### src/rtl/pipe_stage_if_pkg.sv
// Shared definitions for the instruction-fetch stage: PC-source codes and fetch FSM states.
package pipe_stage_if_pkg;

    localparam logic [1:0] PCSRC_SEQ = 2'b00;
    localparam logic [1:0] PCSRC_BR  = 2'b01;
    localparam logic [1:0] PCSRC_JR  = 2'b10;
    localparam logic [1:0] PCSRC_J   = 2'b11;

    typedef enum logic {
        StRun  = 1'b0,
        StPend = 1'b1
    } fetch_state_e;

    function automatic logic [31:0] pc_inc(input logic [31:0] pc);
        return pc + 32'd4;
    endfunction

endpackage

### src/rtl/mux4x32.sv
// Generic 4:1 multiplexer, 32 bits wide.
module mux4x32 (
    input  logic [31:0] a0_i,
    input  logic [31:0] a1_i,
    input  logic [31:0] a2_i,
    input  logic [31:0] a3_i,
    input  logic [1:0]  sel_i,
    output logic [31:0] y_o
);

    always_comb begin
        y_o = a0_i;
        unique case (sel_i)
            2'b00:   y_o = a0_i;
            2'b01:   y_o = a1_i;
            2'b10:   y_o = a2_i;
            2'b11:   y_o = a3_i;
            default: y_o = a0_i;
        endcase
    end

endmodule

### src/rtl/pipe_stage_if_pc_next_mux.sv
// Next-PC selection on pcsource: sequential, branch, register (jr) or jump target.
module pipe_stage_if_pc_next_mux
    import pipe_stage_if_pkg::*;
(
    input  logic [31:0] pc_plus_4_i,
    input  logic [31:0] branch_target_i,
    input  logic [31:0] jr_target_i,
    input  logic [31:0] jump_target_i,
    input  logic [1:0]  pcsource_i,
    output logic [31:0] next_pc_o
);

    mux4x32 u_mux (
        .a0_i  (pc_plus_4_i),
        .a1_i  (branch_target_i),
        .a2_i  (jr_target_i),
        .a3_i  (jump_target_i),
        .sel_i (pcsource_i),
        .y_o   (next_pc_o)
    );

endmodule

### src/rtl/pipe_stage_if.sv
// Instruction-fetch stage with IF/ID register; latches a redirect that arrives while the
// delay-slot fetch is still waiting on instruction memory.
module pipe_stage_if
    import pipe_stage_if_pkg::*;
#(
    parameter logic [31:0] RESET_PC = 32'h0000_0000,
    parameter logic [31:0] NOP_INST = 32'h0000_0000
) (
    input  logic        clock,
    input  logic        resetn,
    input  logic        wpcir,
    input  logic [1:0]  pcsource,
    input  logic [31:0] branch_target,
    input  logic [31:0] jr_target,
    input  logic [31:0] jump_target,
    output logic [31:0] imem_addr,
    input  logic [31:0] imem_rdata,
    input  logic        imem_ready,
    output logic [31:0] ID_pc_plus_4,
    output logic [31:0] inst_stored,
    output logic        ID_valid,
    output logic        redirect_pend
);

    fetch_state_e state_q, state_d;
    logic [31:0]  pc_q, pc_d;
    logic [31:0]  pend_tgt_q, pend_tgt_d;
    logic [31:0]  id_pc4_q, id_pc4_d;
    logic [31:0]  inst_q, inst_d;
    logic         valid_q, valid_d;
    logic [31:0]  pc_plus_4;
    logic [31:0]  next_pc;

    assign pc_plus_4 = pc_inc(pc_q);

    pipe_stage_if_pc_next_mux u_pc_next_mux (
        .pc_plus_4_i     (pc_plus_4),
        .branch_target_i (branch_target),
        .jr_target_i     (jr_target),
        .jump_target_i   (jump_target),
        .pcsource_i      (pcsource),
        .next_pc_o       (next_pc)
    );

    always_comb begin
        state_d    = state_q;
        pc_d       = pc_q;
        pend_tgt_d = pend_tgt_q;
        id_pc4_d   = id_pc4_q;
        inst_d     = inst_q;
        valid_d    = valid_q;
        if (wpcir) begin
            id_pc4_d = pc_plus_4;
            if (!imem_ready) begin
                // Delay slot not fetched yet: bubble into ID, park any redirect until it arrives.
                inst_d  = NOP_INST;
                valid_d = 1'b0;
                if (pcsource != PCSRC_SEQ) begin
                    pend_tgt_d = next_pc;
                    state_d    = StPend;
                end
            end else begin
                inst_d  = imem_rdata;
                valid_d = 1'b1;
                if (state_q == StPend) begin
                    pc_d    = pend_tgt_q;
                    state_d = StRun;
                end else begin
                    pc_d = next_pc;
                end
            end
        end
    end

    always_ff @(posedge clock or negedge resetn) begin
        if (!resetn) begin
            state_q    <= StRun;
            pc_q       <= RESET_PC;
            pend_tgt_q <= RESET_PC;
            id_pc4_q   <= pc_inc(RESET_PC);
            inst_q     <= NOP_INST;
            valid_q    <= 1'b0;
        end else begin
            state_q    <= state_d;
            pc_q       <= pc_d;
            pend_tgt_q <= pend_tgt_d;
            id_pc4_q   <= id_pc4_d;
            inst_q     <= inst_d;
            valid_q    <= valid_d;
        end
    end

    assign imem_addr     = pc_q;
    assign ID_pc_plus_4  = id_pc4_q;
    assign inst_stored   = inst_q;
    assign ID_valid      = valid_q;
    assign redirect_pend = (state_q == StPend);

endmodule

### config.mk
export PLATFORM = asap7
export DESIGN_NAME = pipe_stage_if
export DESIGN_NICKNAME = d
export VERILOG_FILES = /design/src/rtl/pipe_stage_if_pkg.sv /design/src/rtl/mux4x32.sv /design/src/rtl/pipe_stage_if_pc_next_mux.sv /design/src/rtl/pipe_stage_if.sv
export SDC_FILE = /design/constraint.sdc
export NUM_CORES = 1
export LEC_CHECK = 0
export BUFFER_PORTS_ARGS = -buffer_cell BUFx2_ASAP7_75t_R
export CORE_MARGIN = 1
export CORE_UTILIZATION = 30
export CORNER = BC
export CTS_CLUSTER_SIZE = 14
export DETAILED_ROUTE_END_ITERATION = 10
export MAX_ROUTING_LAYER = M5
export PLACE_DENSITY_LB_ADDON = 0.08
export SYNTH_ARGS = -nofsm -noshare
export SYNTH_HDL_FRONTEND = slang
export SYNTH_SLANG_ARGS = --single-unit
### constraint.sdc
# times in ps, capacitances in fF
create_clock -name clock -period 250 [get_ports clock]
set_clock_uncertainty 5 [all_clocks]
set_input_delay 50 -clock clock [delete_from_list [all_inputs] [get_ports clock]]
set_output_delay 50 -clock clock [all_outputs]
set_load 1 [all_outputs]
Word level (Yosys, flattened, before mapping) --
Index checks and enable logic that the tools add are counted.
Word-level totals: bits in registers 130, output and inout port bits 98, logic and storage cells 23
Cells by class: $add $sub $neg 1, equal/unequal tests 3, muxes and demuxes 6, bitwise operators 1, reductions and logical operators 6
Operators with widths (number):
- $pmux 32 s4 | 1
- $mux 32 | 2
- $add 32x3->32 const B | 1
- $eq 2x2->1 const B | 2
- $reduce_and 2->1 | 2
- $reduce_bool 2->1 | 2
- $mux 1 | 3
- $reduce_and 3->1 | 1
- $eq 2x1->1 const B | 1
- $logic_not 2->1 | 1
- $not 1->1 | 1

Depth between registers and ports, before layout --
Gate-level depths: netlist of the first run.
depth in word-level cells 3, mapped depth 8, mapped depth without buffers 6

Cells and area by module --
From an unflattened synthesis of the first run, not the netlist that was laid out.
Unflattened totals: cell total of the unflattened synthesis 899, area, all modules 117.792 µm²
Modules (own cells, without submodules):
- pipe_stage_if | instances 1, cells each 654, area an instance 94.289 µm², seq. area each 49.280 µm²
- mux4x32 | instances 1, cells each 245, area an instance 23.503 µm², seq. area each 0.000 µm²

Worst setup path before layout of the first run --
OpenSTA, ideal clock, no wires.
path type register to register, start point reg pc_q[2], in the netlist imem_addr[2], end point reg pc_q[29], in the netlist imem_addr[29], data arrival time 222.3 ps, path slack 7.9 ps, cell stages (with the launch flop) 8, buffers on the path 1, clock period less this slack 242.1 ps, path through DFFASRHQNx1 OR5x2 OR4x1 BUFx6f OR5x1 AOI22x1 AO21x1 OA211x2
Between the ends: cells in the longest elaborated chain, start to end 3
RTL lines:
- start: declaration | RTL line pipe_stage_if.sv:26 | logic [31:0] pc_q, pc_d;
- start signal: assignment | RTL line pipe_stage_if.sv:85 | pc_q <= pc_d;
- $add 32x3->32 | RTL line pipe_stage_if_pkg.sv:15 | return pc + 32'd4;
- $pmux 32 s4 | RTL line mux4x32.sv:13 | unique case (sel_i)
- $mux 32 | RTL line pipe_stage_if.sv:65 | if (state_q == StPend) begin
Every way passes these cells. A chain may end at the register's enable or synchronous reset.

Worst setup path in the final report of the first run --
start point reg pc_q[2], in the netlist imem_addr[2], end point reg pc_q[21], in the netlist imem_addr[21]
The elaborated chain is that of the path after synthesis.

==> run metrics, run 1 <==
status=completed; gp weighted congestion=0.583; Post-DP HPWL=2.46 mm; multi-input logic area=49.7 um2; Max-cap violations=0; standard-cell row count=70; Clock Tree Root=BUFx4; Fin. Hold Viols=0; critical path startpoint category=flop; largest net degree at the start of global routing=74; drt pass-1 iters=3; asr flop ratio synth=100%; CP endpoint kind=flop; combinational share of power=32.1%; WL/cell=2.45 um; worst min-delay path class=in -> reg; ANT nets after route=0; top-area cell type share of the netlist area=45.3%; Final Critical Period=245 ps; Synth cell types=35; cell area after synthesis=109 um2; final core utilization=39.8%; gr usage total=11.7%; critical path type=reg -> reg; Total Nets Final=1324; final setup violation count=0; first-pass GRT wire length=4.80 mm; Max Slew Vio Count=0; critical path cell sequence=OR5x2, OR4x2, BUFx6f, OR3x1, OA21x2, OA211x2, OA22x2; register area=49.3 um2; clk sink count=130; M2 Routed Length=1.38 mm; Int Power=1.93 mW; Clk Latency, worst-skew pair=63 ps; fmax=4090 MHz; Non-Filler Instances=1342; die width=21.1 um; Reg2Reg Depth=7; Worst Path Arrival=296 ps; final wirelength=3.29 mm; clock network power share=34.2%; number of global-route vias before repair=8360; total grt overflow=0; switching share of power=30.1%; Yosys warnings=1; Placed Cells=1298; Leak=72.0 nW; area delta synth->final=31.3%; r2r setup slk=5 ps; CP endpoint=imem_addr[21]; CTS tree=done; Initial Util=30.3%; RSZ-0062 raised after global routing=no; Worst-path clk slew=11 ps; die height=21.1 um; clk buf depth=2; Post-route DRC=0; end of the worst register-to-register path=imem_addr[21]; Core ar.=359 um2; sequential area share after synthesis=45.3%; Placed Area=136 um2; top-count cell post-synth=DFFASRHQNx1; die area=443 um2; FF-to-FF Start=imem_addr[2]; Final Cell Area=143 um2; crit-path max FO=7; vias=8944; slowest stage delay, CP=47 ps; syn_area_per_cell=0.135 um2; Switch Pwr=0.830 mW; CTS Buf Count=17; ANT cells=0; Mapped Cells=804; PwrDens=19300 nW/um2; 1st-iter DRT viols=120; Top Layer Used=M5; Worst-Margin Slew=203 ps; Seq pwr share=33.7%; share of layout cells above drive strength 1=40.3%; Worst EP required=301 ps; Synth area leaders=DFFASRHQNx1 (45%), AO21x1 (9.3%), INVx1 (4.9%); period utilization=97.8%; most common library cells after synthesis=DFFASRHQNx1 (130), INVx1 (123), AO21x1 (116), BUFx2 (57), AND2x2 (49); M3 WL=1.52 mm; top_reg_cell synth=DFFASRHQNx1; slowest cell on the critical path=OR5x2; # port buffers=231; Filler cells=1936; register bit total from synthesis=130; via-per-instance ratio=6.66; routed length on M4=245 um; most area-hungry cell type in the Yosys netlist=DFFASRHQNx1; total power draw=2.76 mW; CP startpoint=imem_addr[2]; io pins=232; H-tree depth=4; VDD IR max=5590 uV; headroom to the max-slew limit=36.4%
==> critical path, delay by kind of cell, from the launching register on <==
kind | cells | cell delay (ps)
simple gates | 3 | 113
buf+inv | 1 | 20
compound gates | 3 | 57
flops | 1 | 42
==> state kept, by name (all words and copies together), names as in the netlist <==
| register | flops |
|---|---|
| redirect_pend | 1 |
| ID_pc_plus_4 | 32 |
| ID_valid | 1 |
| pend_tgt_q | 32 |
| imem_addr | 32 |
| inst_stored | 32 |
==> area by class of cell <==
type	instances	area share (%)
tie cells	130	3.98
clock buffers	31	4.03
well taps	140	2.85
flip-flops and latches	130	34.5
multi-input cells	490	34.7
inverters	123	3.77
repair buffers	298	16.2
==> metal layers <==
metal | vias up | global-route usage [%]
M2 | 5062 | 21.1
M4 | 137 | 2.86
M5 | 0 | 2.66
M7 | - | -
M1 | 3321 | -
M3 | 424 | 17.6
M6 | 0 | -
==> logic make-up after synthesis <==
| family | after synthesis | share of synthesized area (%) |
|---|---|---|
| buffers and inverters | 183 | 9.10 |
| flip-flops | 130 | 45.3 |
| other | 1 | 0.0402 |
| AO/OA/AOI/OAI | 246 | 24.3 |
| XOR/XNOR | 16 | 2.41 |
| AND/OR/NAND/NOR | 228 | 18.9 |
==> power by group through the flow <==
stage / combinational [mW] / sequential [mW] / clock (mW)
6_report: 0.886 / 0.931 / 0.943
5_1_grt: 0.936 / 0.939 / 0.979
4_1_cts: 0.895 / 0.932 / 0.960
3_5_place_dp: 0.888 / 0.944 / 0
3_3_place_gp: 0.889 / 0.944 / 0
2_1_floorplan: 0.572 / 0.950 / 0
==> timing repair <==
item	4_1_cts	5_1_grt
hold endpoints to repair	33	3
gates cloned	0	0
setup endpoints to repair	2	4
pin swaps	0	2
setup buffers	0	1
gates resized for setup	1	2
hold buffers	10	2
==> cells in the final DEF, fill, tap and decap left out, drive strengths merged <==
| cell | count |
|---|---|
| OA222 | 4 |
| XNOR2 | 16 |
| OAI22 | 4 |
| OA21 | 31 |
| AND3 | 41 |
| AO21 | 116 |
| AO22 | 11 |
| OR2 | 16 |
| OAI21 | 12 |
| NAND2 | 40 |
| OA211 | 26 |
| BUF | 329 |
| OR4 | 12 |
| NOR2 | 35 |
| AO221 | 5 |
| AO211 | 1 |
| OR3 | 28 |
| TIEHI | 130 |
| NOR3 | 3 |
| AO222 | 3 |
| DFFASRHQN | 130 |
| OR5 | 4 |
| INV | 123 |
| OA22 | 9 |
| AND2 | 49 |
| AOI211 | 3 |
| AOI21 | 16 |
| AOI22 | 3 |
| AOI221 | 2 |
==> per-stage QoR <==
stage	hold slack, ps	setup TNS, ps	setup WS (ps)
2_1_floorplan	19.2	0	7.88
6_report	3.95	0	5.41
3_3_place_gp	33.5	-1.16	-1.15
3_5_place_dp	34.3	-1.78	-1.78
5_1_grt	0.373	0	0.394
4_1_cts	0.0287	0	1.64
==> worst min-delay path by stage <==
| stage | start | to | cells past startpoint |
|---|---|---|---|
| after global placement | ID_pc_plus_4[17] | ID_pc_plus_4[17] | 1 |
| after global routing | imem_rdata[2] | inst_stored[2] | 3 |
| after CTS | imem_rdata[26] | inst_stored[26] | 3 |
| after floorplan | resetn | ID_pc_plus_4[2] | 0 |
| after detailed placement | ID_pc_plus_4[17] | ID_pc_plus_4[17] | 1 |
| final | imem_rdata[3] | inst_stored[3] | 3 |
Power figures use the tool's default switching activity.
==> inputs of run 2 (changes only) <==
--- a/config.mk
+++ b/config.mk
@@ -12,7 +12,6 @@
 export CTS_CLUSTER_SIZE = 14
 export DETAILED_ROUTE_END_ITERATION = 10
 export MAX_ROUTING_LAYER = M5
-export PLACE_DENSITY_LB_ADDON = 0.08
 export SYNTH_ARGS = -nofsm -noshare
 export SYNTH_HDL_FRONTEND = slang
 export SYNTH_SLANG_ARGS = --single-unit
==> constraint.sdc (replaced) <==
# times in ps, capacitances in fF
create_clock -name clock -period 245 [get_ports clock]
set_clock_uncertainty 5 [all_clocks]
set_input_delay 49 -clock clock [delete_from_list [all_inputs] [get_ports clock]]
set_output_delay 49 -clock clock [all_outputs]
set_load 1 [all_outputs]
==> run 2 against run 1 <==
Clock-buffer cell count shrank 7. Cell count grew 0.22%. Combinational power grew 3.6%. Power shrank 1.3%. Fmax grew 1.6%. Hold slack lost 1.8 ps. Critical path type unchanged. Critical endpoint unchanged. Largest cell class unchanged. Highest routed layer unchanged.
==> run metrics, run 2 (synthesis results as in run 1) <==
final setup violation count=0 (unchanged); critical path startpoint category=flop; VDD IR max=6050 uV (+8.3%); first-pass GRT wire length=4.64 mm (-3.3%); clk buf depth=2 (unchanged); worst min-delay path class=in -> reg; Post-route DRC=0 (unchanged); leading cell type in the layout, fill and taps excluded=BUFx2; 1st-iter DRT viols=191 (+59%); Final Critical Period=241 ps (-3.76 ps); via-per-instance ratio=6.62 (-0.70%); Initial Util=30.3% (unchanged); CP endpoint kind=flop; Leak=71.4 nW (-0.83%); area delta synth->final=31.0%; drt pass-1 iters=4 (+1); Non-Filler Instances=1345 (+0.22%); Core ar.=359 um2 (unchanged); Clock Tree Root=BUFx4; Total Nets Final=1327 (+0.23%); Placed Cells=1302 (+0.31%); H-tree depth=4 (unchanged); period utilization=98.3% (+0.46 points); PwrDens=19100 nW/um2 (-1.1%); Filler cells=1896 (-2.1%); io pins=232 (unchanged); most frequent cells in the layout=BUFx2 (244), DFFASRHQNx1 (130), TIEHIx1 (130); CTS Buf Count=17 (unchanged); status=completed; gr usage total=11.1% (-0.61 points); largest net degree at the start of global routing=56 (-24%); Worst-path clk slew=13 ps (+2 ps); die width=21.1 um (unchanged); Fin. Hold Viols=0 (unchanged); critical path cell sequence=OR5x2, OR4x2, BUFx6f, OR3x1, OA21x2, OA211x2, OA22x2; critical path type=reg -> reg; # port buffers=231 (unchanged); final core utilization=39.7% (-0.10 points); slowest cell on the critical path=OR5x2; ANT nets after route=0 (unchanged); slowest stage delay, CP=44 ps (-3 ps); RSZ-0062 raised after global routing=no; M2 Routed Length=1.30 mm (-5.9%); Setup TNS=0 ps (unchanged); WL/cell=2.34 um (-4.6%); Worst EP required=296 ps (-5 ps); die height=21.1 um (unchanged); total grt overflow=0 (unchanged); fmax=4150 MHz (+1.6%); Worst Path Arrival=292 ps (-4 ps); clk sink count=130 (unchanged); share of layout cells above drive strength 1=40.4% (+0.066 points); crit-path max FO=7 (unchanged); die area=443 um2 (unchanged); M3 WL=1.41 mm (-7.2%); CTS tree=done; vias=8901 (-0.48%); Max-cap violations=0 (unchanged); routed length on M4=337 um (+38%); gp weighted congestion=0.639 (+9.5%); Max Slew Vio Count=0 (unchanged); standard-cell row count=70 (unchanged); Worst-Margin Slew=126 ps (-77.1 ps); total power draw=2.72 mW (-1.3%); final wirelength=3.14 mm (-4.4%); Clk Latency, worst-skew pair=63 ps (about the same); number of global-route vias before repair=8118 (-2.9%); headroom to the max-slew limit=60.6% (+24 points); Post-DP HPWL=2.42 mm (-1.5%); ANT cells=0 (unchanged)
==> run 2: changes by cell type in the layout (fill, tap and decap cells not counted), moves of 2 or more <==
cell    previous run  this run
INVx3              0         5
BUFx2            246       244
BUFx3             46        49
BUFx8              4         0
BUFx12             6         4
==> run 2: worst paths after layout <==
check / startpoint / endpoint / slack (ps) / depth (start not counted)
max in group asynchronous: resetn / pend_tgt_q[19] / 137 / 4
worst min register to register: ID_pc_plus_4[17] / ID_pc_plus_4[17] / 33 / 1
worst min-delay path: imem_rdata[13] / inst_stored[13] / 2 / 3
worst max register to register: imem_addr[5] / imem_addr[21] / 4 / 7
min in group asynchronous: resetn / ID_pc_plus_4[25] / 9 / 3
worst max-delay path: imem_addr[5] / imem_addr[21] / 4 / 7
==> run 2: worst max-delay path, delay by kind of cell (launching register included) <==
family | cells | cell delay [ps]
buffers and inverters | 1 | 19
and+or+nand+nor | 3 | 110
DFF | 1 | 42
AOI/OAI and AO/OA | 3 | 56
==> run 2: through the flow <==
stage	area [um2]	hold slack (ps)	setup slack [ps]
6_report	143	2.14	4.17
5_1_grt	143	0.0514	0.346
4_1_cts	142	0.976	2.15
3_5_place_dp	137	33.5	0.365
3_3_place_gp	137	33.3	2.93
2_1_floorplan	115	18.2	2.88
==> run 2: area by class of cell <==
class / instances / area [um2] / area share, %
clock buffer: 24 / 4.52 / 3.17
clock inverter: 7 / 0.554 / 0.388
inverter: 123 / 5.38 / 3.77
multi-input combinational: 490 / 49.7 / 34.8
sequential: 130 / 49.3 / 34.5
tap: 140 / 4.08 / 2.86
tie: 130 / 5.69 / 3.99
timing repair buffer: 301 / 23.5 / 16.4
==> run 2: per-layer routing <==
| metal | vias to the layer above | share of wire [%] | GRT usage (%) |
|---|---|---|---|
| M5 | 0 | 3.0 | 1.83 |
| M3 | 553 | 45 | 15.9 |
| M4 | 98 | 11 | 2.99 |
| M2 | 4925 | 41 | 21.3 |
| M1 | 3325 | - | - |
| M7 | - | 0 | - |
| M6 | 0 | 0 | - |
==> run 2: what timing repair did <==
item	in CTS	in global routing
endpoints found under the hold margin	11	8
gates resized for setup	1	1
setup buffers	0	1
pin swaps	0	1
endpoints found under the setup margin	2	3
hold buffers	3	8
==> run 2: where the power goes <==
| group | total [mW] | switching, mW | internal, mW | leakage (nW) |
|---|---|---|---|---|
| sequential | 0.943 | 0.0878 | 0.855 | 15.2 |
| combinational | 0.918 | 0.440 | 0.477 | 51.5 |
| clock | 0.864 | 0.338 | 0.525 | 4.64 |
| total | 2.72 | 0.866 | 1.86 | 71.4 |
==> inputs of run 3 (changes only) <==
--- a/config.mk
+++ b/config.mk
@@ -5,6 +5,7 @@
 export SDC_FILE = /design/constraint.sdc
 export NUM_CORES = 1
 export LEC_CHECK = 0
+export ABC_AREA = 1
 export BUFFER_PORTS_ARGS = -buffer_cell BUFx2_ASAP7_75t_R
 export CORE_MARGIN = 1
 export CORE_UTILIZATION = 30
==> run 3 against run 2 <==
Setup slack improved by 10 ps. Critical path type unchanged. Routed wire length grew 1.1%. Register-to-register slack improved by 10 ps. Global-route usage decreased by 0.18 points. Fmax up 4.5%.
==> run metrics, run 3 <==
Clk Latency, worst-skew pair=63 ps (about the same); Mapped Cells=849 (+5.6%); die area=464 um2 (+4.7%); Final Cell Area=149 um2 (+4.4%); register bit total from synthesis=130 (unchanged); vias=8987 (+0.97%); asr flop ratio synth=100% (unchanged); number of global-route vias before repair=8462 (+4.2%); share of layout cells above drive strength 1=32.5% (-7.9 points); CTS tree=done; crit-path max FO=5 (-2); Synth area leaders=DFFASRHQNx1 (43%), NOR2x1 (10%), AO21x1 (6.7%); Yosys warnings=1 (unchanged); total power draw=2.70 mW (-0.97%); Worst Path Arrival=274 ps (-18 ps); ANT nets after route=0 (unchanged); most common library cells after synthesis=INVx1 (134), NOR2x1 (133), DFFASRHQNx1 (130), AO21x1 (88), NAND2x1 (65); PwrDens=18100 nW/um2 (-5.2%); Setup TNS=0 ps (unchanged); leading cell type in the layout, fill and taps excluded=BUFx2; standard-cell row count=72 (+2.9%); Total Nets Final=1389 (+4.7%); sequential area share after synthesis=43.0% (-2.2 points); Max-cap violations=0 (unchanged); H-tree depth=4 (unchanged); final core utilization=39.3% (-0.40 points); CP endpoint kind=flop; final wirelength=3.18 mm (+1.1%); clk buf depth=2 (unchanged); total grt overflow=0 (unchanged); Placed Area=141 um2 (+3.1%); 1st-iter DRT viols=148 (-23%); Clock Tree Root=BUFx4; M2 Routed Length=1.34 mm (+2.8%); Hold-fix buffers, CTS=34 (+31); M3 WL=1.42 mm (+0.43%); cell area after synthesis=115 um2 (+5.2%); clk sink count=130 (unchanged); die width=21.5 um (+2.3%); VDD IR max=6690 uV (+11%); final setup violation count=0 (unchanged); gr usage total=11.0% (-0.18 points); drt pass-1 iters=4 (unchanged); most frequent cells in the layout=BUFx2 (275), INVx1 (134), NOR2x1 (133); ANT cells=0 (unchanged); critical path startpoint category=flop; RSZ-0062 raised after global routing=no; worst min-delay path class=in -> reg; Leak=67.8 nW (-5.0%); top-area cell type share of the netlist area=43.0% (-2.2 points); area delta synth->final=30.1%; # port buffers=231 (unchanged); Initial Util=30.2% (-0.096 points); gp weighted congestion=0.633 (-0.94%); Fin. Hold Viols=0 (unchanged); PostCTS Resize Cnt=0 (-1); Worst EP required=288 ps (-8 ps); Synth cell types=29 (-17%); largest net degree at the start of global routing=62 (+11%); WL/cell=2.25 um (-3.7%); Core ar.=379 um2 (+5.5%); Post-DP HPWL=2.49 mm (+2.9%); fmax=4340 MHz (+4.5%); Post-route DRC=0 (unchanged); routed length on M4=285 um (-15%); top-count cell post-synth=INVx1; Min-Delay Path Depth=3 (unchanged); CTS Buf Count=17 (unchanged); io pins=232 (unchanged); # Post-CTS Setup Buffers=0 (unchanged); period utilization=94.0% (-4.3 points); headroom to the max-slew limit=56.1% (-4.5 points); Reg2Reg Depth=8 (+1); critical path type=reg -> reg; status=completed; Final Critical Period=230 ps (-10.5 ps); Worst-path clk slew=13 ps (about the same); Worst-Margin Slew=141 ps (+14.3 ps); die height=21.5 um (+2.3%); Max Slew Vio Count=0 (unchanged); syn_area_per_cell=0.135 um2 (-0.42%); most area-hungry cell type in the Yosys netlist=DFFASRHQNx1; top_reg_cell synth=DFFASRHQNx1; via-per-instance ratio=6.36 (-3.8%); first-pass GRT wire length=4.76 mm (+2.5%)
run 3: cell count changes in the layout (fill, tap and decap cells not counted), sizes merged, moves of 13 or more:
cell,previous run,this run
AND3,41,12
OAI21,12,49
NAND2,40,69
NOR2,35,137
XOR2,0,16
OR3,28,0
AOI21,16,30
OR2,16,3
AO22,11,48
XNOR2,16,0
AND2,49,18
AO21,116,88
OA211,26,0
run 3: final timing paths:
path	from	end	slack, ps
max in group asynchronous	resetn	ID_pc_plus_4[7]	148
min in group asynchronous	resetn	imem_addr[0]	8
min reg2reg	pend_tgt_q[26]	pend_tgt_q[26]	33
max reg2reg	imem_addr[18]	imem_addr[24]	15
max	imem_addr[18]	imem_addr[24]	15
min	imem_rdata[28]	inst_stored[28]	4
run 3: metrics by stage:
stage                     setup slack (ps)  hold slack [ps]  instances
after floorplan                       31.5             18.2        978
final                                 14.6             3.67       1412
after detailed placement              17.3             32.6       1339
after CTS                             14.8            0.215       1405
after global placement                18.0             32.2       1339
after global routing                  7.69            0.566       1412
run 3: kinds of logic after synthesis:
logic type             after synthesis  synth area share, %
other                                1               0.0382
AO/OA/AOI/OAI                      267                 26.1
buffers and inverters              185                 8.52
flip-flops                         130                 43.0
AND/OR/NAND/NOR                    250                 20.1
XOR/XNOR                            16                 2.24
run 3: critical path, cell delays in order, from the launching register on:
cell and delay, ps:
DFFASRHQNx1 58, NOR2x1 20, NAND2x1 27, NOR2x1 22
NAND3x1 19, XOR2x2 29, OAI21x1 13, OAI21x1 11
NAND2x1 9
run 3: cell type report:
type	count	area, um2
Tie cell	130	5.69
Fill cell	1898	230
Timing Repair Buffer	309	23.3
Clock buffer	26	4.65
Tap cell	144	4.20
Sequential cell	130	49.3
Inverter	134	5.86
Clock inverter	6	0.525
Multi-Input combinational cell	533	55.4
run 3: power breakdown:
part | total (mW) | internal, mW | switching (mW)
clock network | 0.870 | 0.530 | 0.340
logic | 0.885 | 0.410 | 0.475
registers | 0.943 | 0.828 | 0.115
run 3: routing by layer:
layer / vias up / track usage, % / part of all wire [%]
M7: - / - / 0
M6: 0 / - / 0
M5: 0 / 2.61 / 4.4
M4: 137 / 2.79 / 9.0
M3: 502 / 15.6 / 45
M2: 4913 / 20.4 / 42
M1: 3435 / - / -
